File: src/rtl/clk_div_pkg.sv
// Shared defaults and width helper for the multi-channel clock divider.
package clk_div_pkg;

    localparam int DIV_W_DEF       = 16;
    localparam int DEFAULT_DIV_DEF = 1;

    // Channel-select width; a single-bit select is kept even for one channel.
    function automatic int ch_width(input int n);
        return (n <= 2) ? 1 : $clog2(n);
    endfunction

endpackage

File: src/rtl/clk_div_ch.sv
// One divider channel: half-period counter, 50% square wave, rise tick and a
// single pending-divisor slot that is applied only at a period end.
module clk_div_ch import clk_div_pkg::*; #(
    parameter int DIV_W       = DIV_W_DEF,
    parameter int DEFAULT_DIV = DEFAULT_DIV_DEF
) (
    input  logic             clk_100,
    input  logic             rst_n,
    input  logic             en_i,
    input  logic             sync_i,
    input  logic             load_i,
    input  logic [DIV_W-1:0] load_val_i,
    output logic             pending_o,
    output logic             clk_o,
    output logic             tick_o
);

    logic [DIV_W-1:0] cnt_q,      cnt_d;
    logic [DIV_W-1:0] div_act_q,  div_act_d;
    logic [DIV_W-1:0] pend_div_q, pend_div_d;
    logic             pending_q,  pending_d;
    logic             clk_q,      clk_d;
    logic             tick_q,     tick_d;

    always_ff @(posedge clk_100) begin
        if (!rst_n) begin
            cnt_q      <= '0;
            div_act_q  <= DIV_W'(DEFAULT_DIV);
            pend_div_q <= '0;
            pending_q  <= 1'b0;
            clk_q      <= 1'b0;
            tick_q     <= 1'b0;
        end else begin
            cnt_q      <= cnt_d;
            div_act_q  <= div_act_d;
            pend_div_q <= pend_div_d;
            pending_q  <= pending_d;
            clk_q      <= clk_d;
            tick_q     <= tick_d;
        end
    end

    always_comb begin
        cnt_d      = cnt_q;
        div_act_d  = div_act_q;
        pend_div_d = pend_div_q;
        pending_d  = pending_q;
        clk_d      = clk_q;
        tick_d     = 1'b0;

        if (sync_i || !en_i) begin
            // Idle or realigning: park low and take any pending divisor now.
            cnt_d = '0;
            clk_d = 1'b0;
            if (pending_q) begin
                div_act_d = pend_div_q;
                pending_d = 1'b0;
            end
        end else if (cnt_q >= div_act_q) begin
            cnt_d  = '0;
            clk_d  = ~clk_q;
            tick_d = ~clk_q;
            // Falling edge closes the period; only here may the divisor change.
            if (clk_q && pending_q) begin
                div_act_d = pend_div_q;
                pending_d = 1'b0;
            end
        end else begin
            cnt_d = cnt_q + DIV_W'(1);
        end

        // The top only strobes load when pending is clear, so it never races an apply.
        if (load_i) begin
            pend_div_d = load_val_i;
            pending_d  = 1'b1;
        end
    end

    assign pending_o = pending_q;
    assign clk_o     = clk_q;
    assign tick_o    = tick_q;

endmodule

File: src/rtl/clk_div_multi.sv
// Multi-channel programmable clock divider with a valid/ready divisor reload
// port and a global sync that realigns every channel.
module clk_div_multi import clk_div_pkg::*; #(
    parameter int NUM_CH      = 2,
    parameter int DIV_W       = DIV_W_DEF,
    parameter int DEFAULT_DIV = DEFAULT_DIV_DEF,
    parameter int CH_W        = ch_width(NUM_CH)
) (
    input  logic              clk_100,
    input  logic              rst_n,
    input  logic [NUM_CH-1:0] ch_en,
    input  logic              sync,
    input  logic              cfg_valid,
    input  logic [CH_W-1:0]   cfg_ch,
    input  logic [DIV_W-1:0]  cfg_div,
    output logic              cfg_ready,
    output logic [NUM_CH-1:0] clk_o,
    output logic [NUM_CH-1:0] tick_o
);

    logic [NUM_CH-1:0] pend;
    logic [NUM_CH-1:0] load;

    // Out-of-range selects stay ready and load nothing, so the write is dropped.
    always_comb begin
        cfg_ready = 1'b1;
        load      = '0;
        for (int i = 0; i < NUM_CH; i++) begin
            if (cfg_ch == CH_W'(i)) begin
                cfg_ready = ~pend[i];
                load[i]   = cfg_valid & ~pend[i];
            end
        end
    end

    for (genvar g = 0; g < NUM_CH; g++) begin : g_ch
        clk_div_ch #(
            .DIV_W       (DIV_W),
            .DEFAULT_DIV (DEFAULT_DIV)
        ) u_ch (
            .clk_100    (clk_100),
            .rst_n      (rst_n),
            .en_i       (ch_en[g]),
            .sync_i     (sync),
            .load_i     (load[g]),
            .load_val_i (cfg_div),
            .pending_o  (pend[g]),
            .clk_o      (clk_o[g]),
            .tick_o     (tick_o[g])
        );
    end

endmodule

File: config.mk
export PLATFORM = ihp-sg13g2
export DESIGN_NAME = clk_div_multi
export DESIGN_NICKNAME = d
export VERILOG_FILES = /design/src/rtl/clk_div_pkg.sv /design/src/rtl/clk_div_ch.sv /design/src/rtl/clk_div_multi.sv
export SDC_FILE = /design/constraint.sdc
export NUM_CORES = 1
export LEC_CHECK = 0
export ABC_CLOCK_PERIOD_IN_PS = 1800
export BUFFER_PORTS_ARGS = -buffer_cell sg13g2_buf_2
export CORE_UTILIZATION = 61
export DETAILED_ROUTE_END_ITERATION = 6
export GPL_TIMING_DRIVEN = 0
export PLACE_DENSITY = 0.82
export SETUP_SLACK_MARGIN = 0.2
export SYNTH_ARGS = -nofsm -noshare
export SYNTH_HDL_FRONTEND = slang
export SYNTH_SLANG_ARGS = --single-unit
export TNS_END_PERCENT = 30
File: constraint.sdc
create_clock -name clk_100 -period 1.8 [get_ports clk_100]
set_clock_uncertainty 0.1 [all_clocks]
set_input_delay 0.18 -clock clk_100 [delete_from_list [all_inputs] [get_ports clk_100]]
set_output_delay 0.18 -clock clk_100 [all_outputs]
set_load 0.01 [all_outputs]
Yosys cells after proc, flatten, opt, wreduce, memory -nomap -nowiden. Cells that the tools add are included.

Add/sub/neg operators: 2. $lt $le $gt $ge: 2. Equal/unequal tests: 2. Muxes and demuxes: 19. Bitwise gates (word level): 9. Reduce and logical (&&, ||, !) cells: 24.

Operator list (number): 16-bit 2-to-1 mux (8); 16-bit by 1-bit adder with 16-bit output (second input constant) (2); 16-bit greater-or-equal comparator (2); 3-bit nonzero test (4); 3-bit OR reduction (4); 1-bit 2-to-1 mux (11); 2-bit nonzero test (4); 1-bit inverter (7); 3-bit AND reduction (2); 2-bit by 1-bit != test with 1-bit output (second input constant) (2); 2-bit AND reduction (2); 2-bit OR reduction (2); 1-bit AND (2); 1-bit logical AND (2); 1-bit zero test (2); 1-bit logical OR (2).

Register bits: 102. Bits of input ports: 23. Output and inout bits: 5. Logic and storage cells: 70.

Longest topological paths before layout. Gate-level depths: netlist of run 1.

Depth after elaboration: 5. Depth in mapped cells: 10. Mapped depth without buffers: 7.

By module. A second synthesis of run 1 with hierarchy kept.

Cell total of the unflattened synthesis: 522. Area total of the unflattened synthesis: 9531.0 um2.

Modules (own cells, without submodules): clk_div_ch (times used 2, cells each 258, area each 4732.0 um2, sequential area each 2498.4 um2); clk_div_multi (times used 1, cells each 6, area each 67.1 um2, sequential area each 0.0 um2).

Least setup slack after synthesis of run 1. OpenSTA, ideal clock, no wires.

Path kind: reg2reg. From: reg g_ch[0].u_ch.cnt_q[12]. To: reg g_ch[0].u_ch.div_act_q[11]. Setup time: 0.122 ns. Arrival: 1.234 ns. Data required time: 1.578 ns. Setup slack: 0.345 ns. Cell stages (with the launch flop): 11. Path buffers: 4. Clock period less this slack: 1.455 ns. Cell sequence: dfrbpq_1 -> buf_4 -> nor2b_1 -> nor4_1 -> nand4_1 -> a21o_1 -> buf_4 -> o21ai_1 -> buf_4 -> buf_8 -> mux2_1.

Longest elaborated chain between the ends: 3.

Ends and longest elaborated chain: start, declared (line clk_div_ch.sv:18) `logic [DIV_W-1:0] cnt_q, cnt_d;`; start signal, assigned (line clk_div_ch.sv:34) `cnt_q <= cnt_d;`; 16-bit greater-or-equal comparator (line clk_div_ch.sv:59) `end else if (cnt_q >= div_act_q) begin`; 2-bit nonzero test (no line); 3-bit AND reduction (no line); end signal, assigned (line clk_div_ch.sv:28) `div_act_q <= DIV_W'(DEFAULT_DIV);`; end signal, assigned (line clk_div_ch.sv:35) `div_act_q <= div_act_d;`; end, declared (line clk_div_ch.sv:19) `logic [DIV_W-1:0] div_act_q, div_act_d;`.

Every way passes these cells. A chain may end at the register's enable or synchronous reset.

Worst setup path in the final report of run 1.
From: reg g_ch[0].u_ch.cnt_q[10]. To: reg g_ch[0].u_ch.div_act_q[9].

The elaborated chain is that of the path after synthesis.

==> results of run 1 <==
==> metrics by stage <==
step                      worst slack [ps]  instances  power, mW  util [%]
after global placement                 171        691       3.38      70.1
after floorplan                        345        664       3.33         -
after global routing                  26.3        773       4.81      77.9
after detailed placement              -119        710       3.40      71.0
after CTS                              152        767       4.68      77.1
final                                  159        773       4.67      77.9
==> layout make-up <==
class	instances	area [sq um]	area share [%]
buffer	33	345	2.91
clock buffer	17	392	3.31
clock inverter	10	54.4	0.459
inverter	26	143	1.21
multi-input combinational	401	4250	35.9
sequential	102	5010	42.3
tie	102	740	6.25
timing repair buffer	82	911	7.68
==> cell families after synthesis <==
logic type,synth area share (%)
AND/OR/NAND/NOR,22.7
flip-flops,51.6
AO/OA/AOI/OAI,7.36
buffers and inverters,4.77
multiplexers,8.99
XOR/XNOR,4.49
other,0.0749
==> registers in the layout, indices dropped and copies added (netlist names) <==
register,flops
g_ch.u_ch.cnt_q,32
g_ch.u_ch.div_act_q,32
g_ch.u_ch.pend_div_q,32
g_ch.u_ch.clk_o,2
g_ch.u_ch.pending_o,2
g_ch.u_ch.tick_o,2
==> placed cells by master, fill, tap and decap left out, types with 3 or more instances in the layout <==
master,netlist,layout
buf_8,2,21
xnor2_1,24,24
xor2_1,6,6
o21ai_1,22,22
nand4_1,7,7
and2_1,71,71
buf_1,22,52
dfrbpq_2,0,9
nand3_1,11,11
mux2_1,48,48
nor2b_2,0,4
dlygate4sd3_1,0,17
nand2_1,33,33
a21oi_1,32,32
buf_2,3,32
nor3_1,3,3
nand2b_1,47,46
inv_1,26,35
nor2_2,0,3
a221oi_1,8,8
nor2_1,47,44
buf_4,6,8
a22oi_1,4,4
tiehi,1,102
nor2b_1,21,17
a21o_1,5,5
dfrbpq_1,102,93
==> power by group through the flow <==
stage	Combinational, mW	Clock, mW	Sequential, mW
4_1_cts	0.272	1.27	3.13
3_3_place_gp	0.216	0	3.17
6_report	0.286	1.25	3.13
5_1_grt	0.313	1.36	3.14
3_5_place_dp	0.234	0	3.17
2_1_floorplan	0.166	0	3.16
==> worst max-delay path, stage by stage (launching register included) <==
cell      delay, ps
dfrbpq_2        190
nor2b_1         160
a221oi_1         70
o21ai_1          70
nand4_1         160
a21o_1          160
buf_8            80
o21ai_1          90
buf_4           130
buf_8            80
buf_16           70
mux2_1          150
==> worst max path at each step <==
stage,cells after the start,slack [ps],from,endpoint
2_1_floorplan,10,340,g_ch[0].u_ch.cnt_q[12],g_ch[0].u_ch.div_act_q[11]
3_3_place_gp,10,170,g_ch[0].u_ch.cnt_q[8],g_ch[0].u_ch.div_act_q[10]
3_5_place_dp,11,-120,g_ch[0].u_ch.cnt_q[9],g_ch[0].u_ch.div_act_q[9]
4_1_cts,11,150,g_ch[0].u_ch.cnt_q[9],g_ch[0].u_ch.div_act_q[7]
5_1_grt,11,30,g_ch[0].u_ch.cnt_q[10],g_ch[0].u_ch.div_act_q[7]
6_report,11,160,g_ch[0].u_ch.cnt_q[10],g_ch[0].u_ch.div_act_q[9]
==> synthesized netlist by cell type <==
| cell type | n | area share, % |
|---|---|---|
| nand3_1 | 11 | 1.0 |
| a221oi_1 | 8 | 1.2 |
| tiehi | 1 | 0.075 |
| nand2_1 | 33 | 2.5 |
| buf_8 | 2 | 0.49 |
| nor4_1 | 1 | 0.11 |
| and2_1 | 71 | 6.6 |
| nor2b_1 | 21 | 2.0 |
| buf_4 | 6 | 0.90 |
| xor2_1 | 6 | 0.90 |
| or2_1 | 1 | 0.094 |
| nand4_1 | 7 | 0.79 |
| dfrbpq_1 | 102 | 52 |
| a21oi_1 | 32 | 3.0 |
| a21o_1 | 5 | 0.66 |
| and3_1 | 2 | 0.26 |
| a22oi_1 | 4 | 0.45 |
| nor3_1 | 3 | 0.28 |
| nor2_1 | 47 | 3.5 |
| buf_1 | 22 | 1.6 |
| inv_1 | 26 | 1.5 |
| nand3b_1 | 1 | 0.13 |
| nand2b_1 | 47 | 4.4 |
| mux2_1 | 48 | 9.0 |
| and2_2 | 1 | 0.11 |
| or4_1 | 1 | 0.15 |
| xnor2_1 | 24 | 3.6 |
| nor3_2 | 2 | 0.34 |
| and4_1 | 2 | 0.30 |
| nand2b_2 | 1 | 0.15 |
| o21ai_1 | 22 | 2.1 |
| buf_2 | 3 | 0.28 |
==> per-layer routing <==
metal   GRT usage [%]  share of wire, %  wire [um]  up-vias
Metal1              -                 -          -     2242
Metal2           23.9                56       9280     1876
Metal3           13.0                42       7000       82
Metal4              0               2.1        347        2
Metal5              0             0.072         12        -
==> timing repair <==
item,4_1_cts,5_1_grt
resized for setup,21,16
setup buffers,13,6
pin swaps,13,20
setup endpoints to repair,35,62
endpoints found under the hold margin,19,0
hold buffers,17,0
==> out/results.ini, run 1 <==
[yosys]
avgSynthCellArea_sq_um=17.2
syn-instance-count=563
netlist_area_sq_um=9690
synth_seq_cells=102
synth_warnings=1
synthDistinctLibCells=32
ys_seq_area_share_pct=51.6

[sta]
timing.final.crit_period_ps=1640
hold-worst-slack_ps=33.0
hold_viol=0
worst_pin_slew_ps=400
setup_tns_ps=0
final_max_slew_viol_count=0
drv_fanout=1
max_freq_mhz=609
rsz0062_at_grt=yes
finalCritPeriodShare_pct=91.2
max_slew_margin_pct=84.0
setup_violations=0

[drt]
ant_nets=0
vias_per_cell=5.44
vias=4202
drc=0
drt-initial-drc-count=184
finalWirelength_um=16600
detail_route.wl_per_cell_um=21.5
firstDrtPassIters=6

[cells_and_area]
fin_nets=788
layout-drive-gt1-share_pct=11.1
n_fill_cell=627
syn2layout_area_growth_pct=22.3
postLayoutCellArea_sq_um=11900
insertedDiodeCount=0

[critical_path]
r2r_end=g_ch[0].u_ch.div_act_q[9]
start_kind=flop
cp_max_fo=8
r2r_start=g_ch[0].u_ch.cnt_q[10]
r2r_cells=11
arrival_ps=1770
criticalPathCategory=reg2reg
crit_required_ps=1930
setup.worst_path.end_class=flop
rrSetupSlack_ps=160

[power_and_ir_drop]
p_clk_share_pct=26.7
p_sw_share_pct=15.3
power_frac_seq_pct=67.1
p_comb_share_pct=6.1
p_int_mw=3.95
p_leak_nw=282
p_per_area_nw_per_um2=394
ir_drop_mv=4.64
p_sw_uw=717

[die]
die-area_sq_um=25900
initial_core_util_pct=63.7
taps=0
ios=28
rows=32
fp.dieW_um=161
core_sq_um=15200
fp.dieH_um=161

[grt]
grt_overflow_total=0
grt_pass1_vias=4192
grt_pass1_wl_um=26900
grt_max_degree=17
antenna_found_initial=0
grt_use_total_pct=8.92

[clocking]
htreeDepth=4
insertion_delay_ps=350
cts_buffer_depth=2
cts_root_buffer=buf_4
cts_tree=done
clkSinkCount=102
cts_made_buffers=17
clkTransAtPathRegs_ps=40

[hold_path]
hold_depth=4
hold_path.class=in2reg
min_from=ch_en[0]
hold_path_end=g_ch[0].u_ch.pending_o

[place]
placed_area_sq_um=10800
dp_hpwl_um=12100
gp_congestion=0.493
io_buffers=27

[status]
failed_checks=fanout limit
status=complete, but fails checks

[flow_run]
timing.max_cap.violations=0

(Power assumes the default switching activity.)
==> run 2, diff against run 1 <==
--- a/config.mk
+++ b/config.mk
@@ -11,6 +11,7 @@
 export DETAILED_ROUTE_END_ITERATION = 6
 export GPL_TIMING_DRIVEN = 0
 export PLACE_DENSITY = 0.82
+export REMOVE_ABC_BUFFERS = 1
 export SETUP_SLACK_MARGIN = 0.2
 export SYNTH_ARGS = -nofsm -noshare
 export SYNTH_HDL_FRONTEND = slang
==> out/results.ini, run 2 (synthesized netlist as in run 1, its figures left out) <==
[grt]
grt_pass1_wl_um=26100  ; -2.8%
grt_pass1_vias=4246  ; +1.3%
grt_max_degree=17  ; unchanged
antenna_found_initial=0  ; unchanged
grt_use_total_pct=8.55  ; -0.37 points
grt_overflow_total=0  ; unchanged

[power_and_ir_drop]
p_leak_nw=291  ; +3.3%
p_sw_share_pct=15.0  ; -0.31 points
p_per_area_nw_per_um2=397  ; +0.68%
ir_drop_mv=9.04  ; +95%
p_int_mw=3.94  ; -0.21%
power_frac_seq_pct=67.5  ; +0.4 points
p_clk_share_pct=26.6  ; about the same
p_comb_share_pct=5.9  ; -0.2 points
p_sw_uw=698  ; -2.5%

[die]
core_sq_um=15200  ; unchanged
fp.dieW_um=161  ; unchanged
rows=32  ; unchanged
ios=28  ; unchanged
initial_core_util_pct=63.7  ; unchanged
taps=0  ; unchanged
fp.dieH_um=161  ; unchanged
die-area_sq_um=25900  ; unchanged

[place]
io_buffers=27  ; unchanged
gp_congestion=0.493  ; +0.10%
dp_hpwl_um=11400  ; -6.3%
placed_area_sq_um=10600  ; -2.0%

[clocking]
cts_tree=done
clkSinkCount=102  ; unchanged
clkTransAtPathRegs_ps=40  ; about the same
insertion_delay_ps=340  ; about the same
cts_made_buffers=17  ; unchanged
htreeDepth=4  ; unchanged
cts_root_buffer=buf_4
cts_buffer_depth=2  ; unchanged

[drt]
wl_metal3_um=6170  ; -12%
drt-initial-drc-count=235  ; +28%
finalWirelength_um=16000  ; -4.1%
drc=0  ; unchanged
vias_per_cell=5.51  ; +1.3%
wl_metal2_um=9420  ; +1.5%
wl_metal4_um=373  ; +7.5%
vias=4180  ; -0.52%
ant_nets=0  ; unchanged
firstDrtPassIters=4  ; -2
detail_route.wl_per_cell_um=21.0  ; -2.3%

[status]
failed_checks=fanout limit
status=complete, but fails checks

[critical_path]
setup.worst_path.end_class=flop
arrival_ps=1820  ; +50 ps
criticalPathCategory=reg2reg
cp_max_fo=6  ; -2
critPathSlowestCell=dfrbpq_1
crit_buf_inv=2  ; -2
crit_required_ps=1920  ; about the same
slowest_delay_ps=240  ; +50 ps
path_cells=nor2b_2 > o21ai_1 > a221oi_1 > a21o_1 > a22oi_1 > o21ai_1 > buf_4 > buf_4 > mux2_1
path_delay_family=compound AO/OA/AOI/OAI gates
start_kind=flop

[cells_and_area]
final_util_pct=77.0  ; -0.97 points
fin_nets=774  ; -1.8%
final_cell_mix=tiehi, dfrbpq_1, and2_1, mux2_1, buf_1
postLayoutCellArea_sq_um=11700  ; -1.2%
syn2layout_area_growth_pct=20.8
layout-drive-gt1-share_pct=11.1  ; -0.058 points
final_common_cell=tiehi
reg_top3=g_ch.u_ch.cnt_q: 32 flops, g_ch.u_ch.div_act_q: 32 flops, g_ch.u_ch.pend_div_q: 32 flops
insertedDiodeCount=0  ; unchanged

[sta]
hold_viol=0  ; unchanged
rsz0062_at_grt=yes
timing.final.crit_period_ps=1690  ; +53.3 ps
final_max_slew_viol_count=0  ; unchanged
max_freq_mhz=590  ; -3.1%
max_slew_margin_pct=87.8  ; +3.8 points
hold-worst-slack_ps=23.7  ; -9.26 ps
worst_pin_slew_ps=305  ; -95.1 ps
setup_violations=0  ; unchanged
drv_fanout=1  ; unchanged
finalCritPeriodShare_pct=94.1  ; +3.0 points

[flow_run]
timing.max_cap.violations=0  ; unchanged

[hold_path]
hold_path.class=in2reg

[run 2: changes by cell type in the layout (fill, tap and decap cells not counted), sizes merged]
cell and change:
buf -14
[run 2: what timing repair did]
item	4_1_cts	5_1_grt
setup endpoints to repair	48	55
endpoints found under the hold margin	17	0
setup buffers	5	19
pin swaps	7	23
hold buffers	17	0
gates resized for setup	20	29
[run 2: metal layers]
layer	share of wire (%)	GRT usage, %	vias up
Metal1	-	-	2211
Metal2	59	23.5	1883
Metal3	39	12.0	86
Metal4	2.3	0.0348	0
Metal5	0	0	-
[run 2: worst register-to-register path: stages (launching register included)]
cell and delay, ps:
dfrbpq_1 240, nor2b_2 150, o21ai_1 100, a221oi_1 240, a21o_1 150, a22oi_1 60
o21ai_1 90, buf_4 170, buf_4 110, mux2_1 160
[run 2: metrics by stage]
step	cells	power (mW)	setup WS, ps	TNS (ps)
finish	759	4.64	106	0
global route	759	4.79	-3.26	-5.65
CTS	740	4.64	163	0
detailed placement	691	3.38	-214	-3860
global placement	658	3.37	-685	-25950
floorplan	631	3.31	-63.7	-1020
[run 2: path summary, 6_finish.rpt]
check | from | to | slack (ps) | cells past startpoint
hold / removal | ch_en[0] | g_ch[0].u_ch.pending_o | 20 | 4
hold reg to reg | g_ch[0].u_ch.pend_div_q[8] | g_ch[0].u_ch.pend_div_q[8] | 200 | 2
setup reg to reg | g_ch[0].u_ch.cnt_q[12] | g_ch[0].u_ch.div_act_q[12] | 110 | 9
setup / recovery | g_ch[0].u_ch.cnt_q[12] | g_ch[0].u_ch.div_act_q[12] | 110 | 9
[run 2: layout make-up]
cell class	count	area, sq um
timing repair buffer	101	1070
tie	102	740
clock buffer	17	392
fill	640	3510
sequential	102	5010
clock inverter	10	54.4
multi-input combinational	401	4300
inverter	26	143
[run 2: power by group through the flow]
| stage | clock network [mW] | registers, mW | logic, mW |
|---|---|---|---|
| CTS | 1.26 | 3.13 | 0.249 |
| global route | 1.35 | 3.14 | 0.301 |
| detailed placement | 0 | 3.17 | 0.215 |
| global placement | 0 | 3.17 | 0.205 |
| finish | 1.23 | 3.14 | 0.274 |
| floorplan | 0 | 3.16 | 0.146 |
==> run 3, diff against run 2 <==
--- a/config.mk
+++ b/config.mk
@@ -8,9 +8,12 @@
 export ABC_CLOCK_PERIOD_IN_PS = 1800
 export BUFFER_PORTS_ARGS = -buffer_cell sg13g2_buf_2
 export CORE_UTILIZATION = 61
+export CTS_CLUSTER_DIAMETER = 80
 export DETAILED_ROUTE_END_ITERATION = 6
 export GPL_TIMING_DRIVEN = 0
+export HOLD_SLACK_MARGIN = 0.03
 export PLACE_DENSITY = 0.82
+export RECOVER_POWER = 25
 export REMOVE_ABC_BUFFERS = 1
 export SETUP_SLACK_MARGIN = 0.2
 export SYNTH_ARGS = -nofsm -noshare
==> out/results.ini, run 3 (synthesized netlist as in run 1, its figures left out) <==
[place]
dp_hpwl_um=11400  ; unchanged
placed_area_sq_um=10600  ; unchanged
gp_congestion=0.493  ; unchanged
io_buffers=27  ; unchanged

[sta]
hold-worst-slack_ps=105  ; +81.1 ps
max_slew_margin_pct=87.8  ; about the same
finalCritPeriodShare_pct=94.1  ; about the same
final_max_slew_viol_count=0  ; unchanged
setup_violations=0  ; unchanged
worst_pin_slew_ps=305  ; +0.118 ps
rsz0062_at_grt=yes
max_freq_mhz=591  ; about the same
drv_fanout=1  ; unchanged
hold_viol=0  ; unchanged
timing.final.crit_period_ps=1690  ; -0.979 ps

[power_and_ir_drop]
p_sw_share_pct=15.1  ; about the same
power_frac_seq_pct=67.5  ; about the same
p_leak_nw=290  ; -0.27%
p_int_mw=3.94  ; about the same
p_sw_uw=699  ; +0.12%
p_comb_share_pct=5.9  ; about the same
power_mw=4.64  ; about the same
p_per_area_nw_per_um2=396  ; about the same
ir_drop_mv=8.96  ; -0.81%
p_clk_share_pct=26.6  ; about the same

[grt]
grt_use_total_pct=8.56  ; +0.015 points
grt_max_degree=17  ; unchanged
grt_pass1_wl_um=26200  ; +0.16%
grt_pass1_vias=4250  ; +0.094%
grt_overflow_total=0  ; unchanged
antenna_found_initial=0  ; unchanged

[drt]
drt-initial-drc-count=240  ; +2.1%
vias_per_cell=5.52  ; +0.30%
drc=0  ; unchanged
ant_nets=0  ; unchanged
detail_route.wl_per_cell_um=21.0  ; -0.13%
vias=4198  ; +0.43%
firstDrtPassIters=6  ; +2
finalWirelength_um=16000  ; unchanged

[critical_path]
critPathSlowestCell=dfrbpq_1
arrival_ps=1820  ; about the same
slowest_delay_ps=240  ; about the same
start_kind=flop
path_delay_family=compound AO/OA/AOI/OAI gates
crit_required_ps=1920  ; about the same
path_cells=nor2b_2 > o21ai_1 > a221oi_1 > a21o_1 > a22oi_1 > o21ai_1 > buf_4 > buf_4 > mux2_1
criticalPathCategory=reg2reg
setup.worst_path.end_class=flop
cp_max_fo=6  ; unchanged
crit_buf_inv=2  ; unchanged

[flow_run]
timing.max_cap.violations=0  ; unchanged

[clocking]
insertion_delay_ps=340  ; about the same
clkSinkCount=102  ; unchanged
cts_root_buffer=buf_4
cts_made_buffers=17  ; unchanged
htreeDepth=4  ; unchanged
clkTransAtPathRegs_ps=40  ; about the same
cts_buffer_depth=2  ; unchanged
cts_tree=done

[cells_and_area]
insertedDiodeCount=0  ; unchanged
postLayoutCellArea_sq_um=11700  ; about the same
syn2layout_area_growth_pct=20.9  ; about the same
final_common_cell=tiehi
layout-drive-gt1-share_pct=10.4  ; -0.67 points
n_fill_cell=641  ; +0.16%
fin_nets=775  ; +0.13%
final_cell_mix=tiehi, dfrbpq_1, and2_1, buf_1, mux2_1
reg_top3=g_ch.u_ch.cnt_q: 32 flops, g_ch.u_ch.div_act_q: 32 flops, g_ch.u_ch.pend_div_q: 32 flops

[die]
die-area_sq_um=25900  ; unchanged
fp.dieH_um=161  ; unchanged
initial_core_util_pct=63.7  ; unchanged
taps=0  ; unchanged
rows=32  ; unchanged
ios=28  ; unchanged
fp.dieW_um=161  ; unchanged
core_sq_um=15200  ; unchanged

[status]
status=complete, but fails checks
failed_checks=fanout limit

[hold_path]
hold_path.class=in2reg

==> run 3: changes by cell type in the layout (fill, tap and decap cells not counted) <==
cell	before	now
buf_1	47	52
buf_2	27	22
dlygate4sd3_1	17	18
==> run 3: timing repair <==
item                                   4_1_cts  5_1_grt
pin swaps                                    7       23
setup buffers                                5       19
hold buffers                                18        0
gates resized for setup                     20       29
endpoints found under the hold margin       32        0
setup endpoints to repair                   48       55
==> run 3: final timing paths <==
| path | startpoint | to | cells after the start | slack [ps] |
|---|---|---|---|---|
| hold / removal | ch_en[1] | g_ch[1].u_ch.pending_o | 5 | 100 |
| setup reg to reg | g_ch[0].u_ch.cnt_q[12] | g_ch[0].u_ch.div_act_q[12] | 9 | 110 |
| setup / recovery | g_ch[0].u_ch.cnt_q[12] | g_ch[0].u_ch.div_act_q[12] | 9 | 110 |
| hold reg to reg | g_ch[0].u_ch.pend_div_q[8] | g_ch[0].u_ch.pend_div_q[8] | 2 | 200 |
==> run 3: per-stage QoR <==
| stage | cells | utilization, % | setup WS (ps) | setup TNS (ps) |
|---|---|---|---|---|
| finish | 760 | 77.0 | 107 | 0 |
| global route | 760 | 77.0 | -3.26 | -5.65 |
| CTS | 741 | 75.2 | 163 | 0 |
| detailed placement | 691 | 69.6 | -214 | -3860 |
| global placement | 658 | 68.0 | -685 | -25950 |
| floorplan | 631 | - | -63.7 | -1020 |
==> run 3: layout make-up <==
cell class | instances | area (sq um) | area share, %
Clock buffer | 17 | 392 | 3.35
Clock inverter | 10 | 54.4 | 0.465
Inverter | 26 | 143 | 1.22
Multi-Input combinational cell | 401 | 4300 | 36.7
Sequential cell | 102 | 5010 | 42.8
Tie cell | 102 | 740 | 6.32
Timing Repair Buffer | 102 | 1070 | 9.17
==> run 3: power groups by stage <==
| stage | registers, mW | clock network, mW | logic [mW] |
|---|---|---|---|
| 6_report | 3.14 | 1.23 | 0.275 |
| 3_3_place_gp | 3.17 | 0 | 0.205 |
| 4_1_cts | 3.13 | 1.26 | 0.250 |
| 2_1_floorplan | 3.16 | 0 | 0.146 |
| 3_5_place_dp | 3.17 | 0 | 0.215 |
| 5_1_grt | 3.14 | 1.35 | 0.302 |
==> run 3: worst min-delay path, delay by kind of cell <==
family	cells	cell delay, ps
simple gates	3	220
buf+inv	1	60
compound gates	1	60
==> run 3: per-layer routing <==
metal	vias up	routed length, um	global-route usage (%)
Metal3	95	6170	12.0
Metal1	2215	-	-
Metal4	0	446	0.0348
Metal5	-	0	0
Metal2	1888	9340	23.5
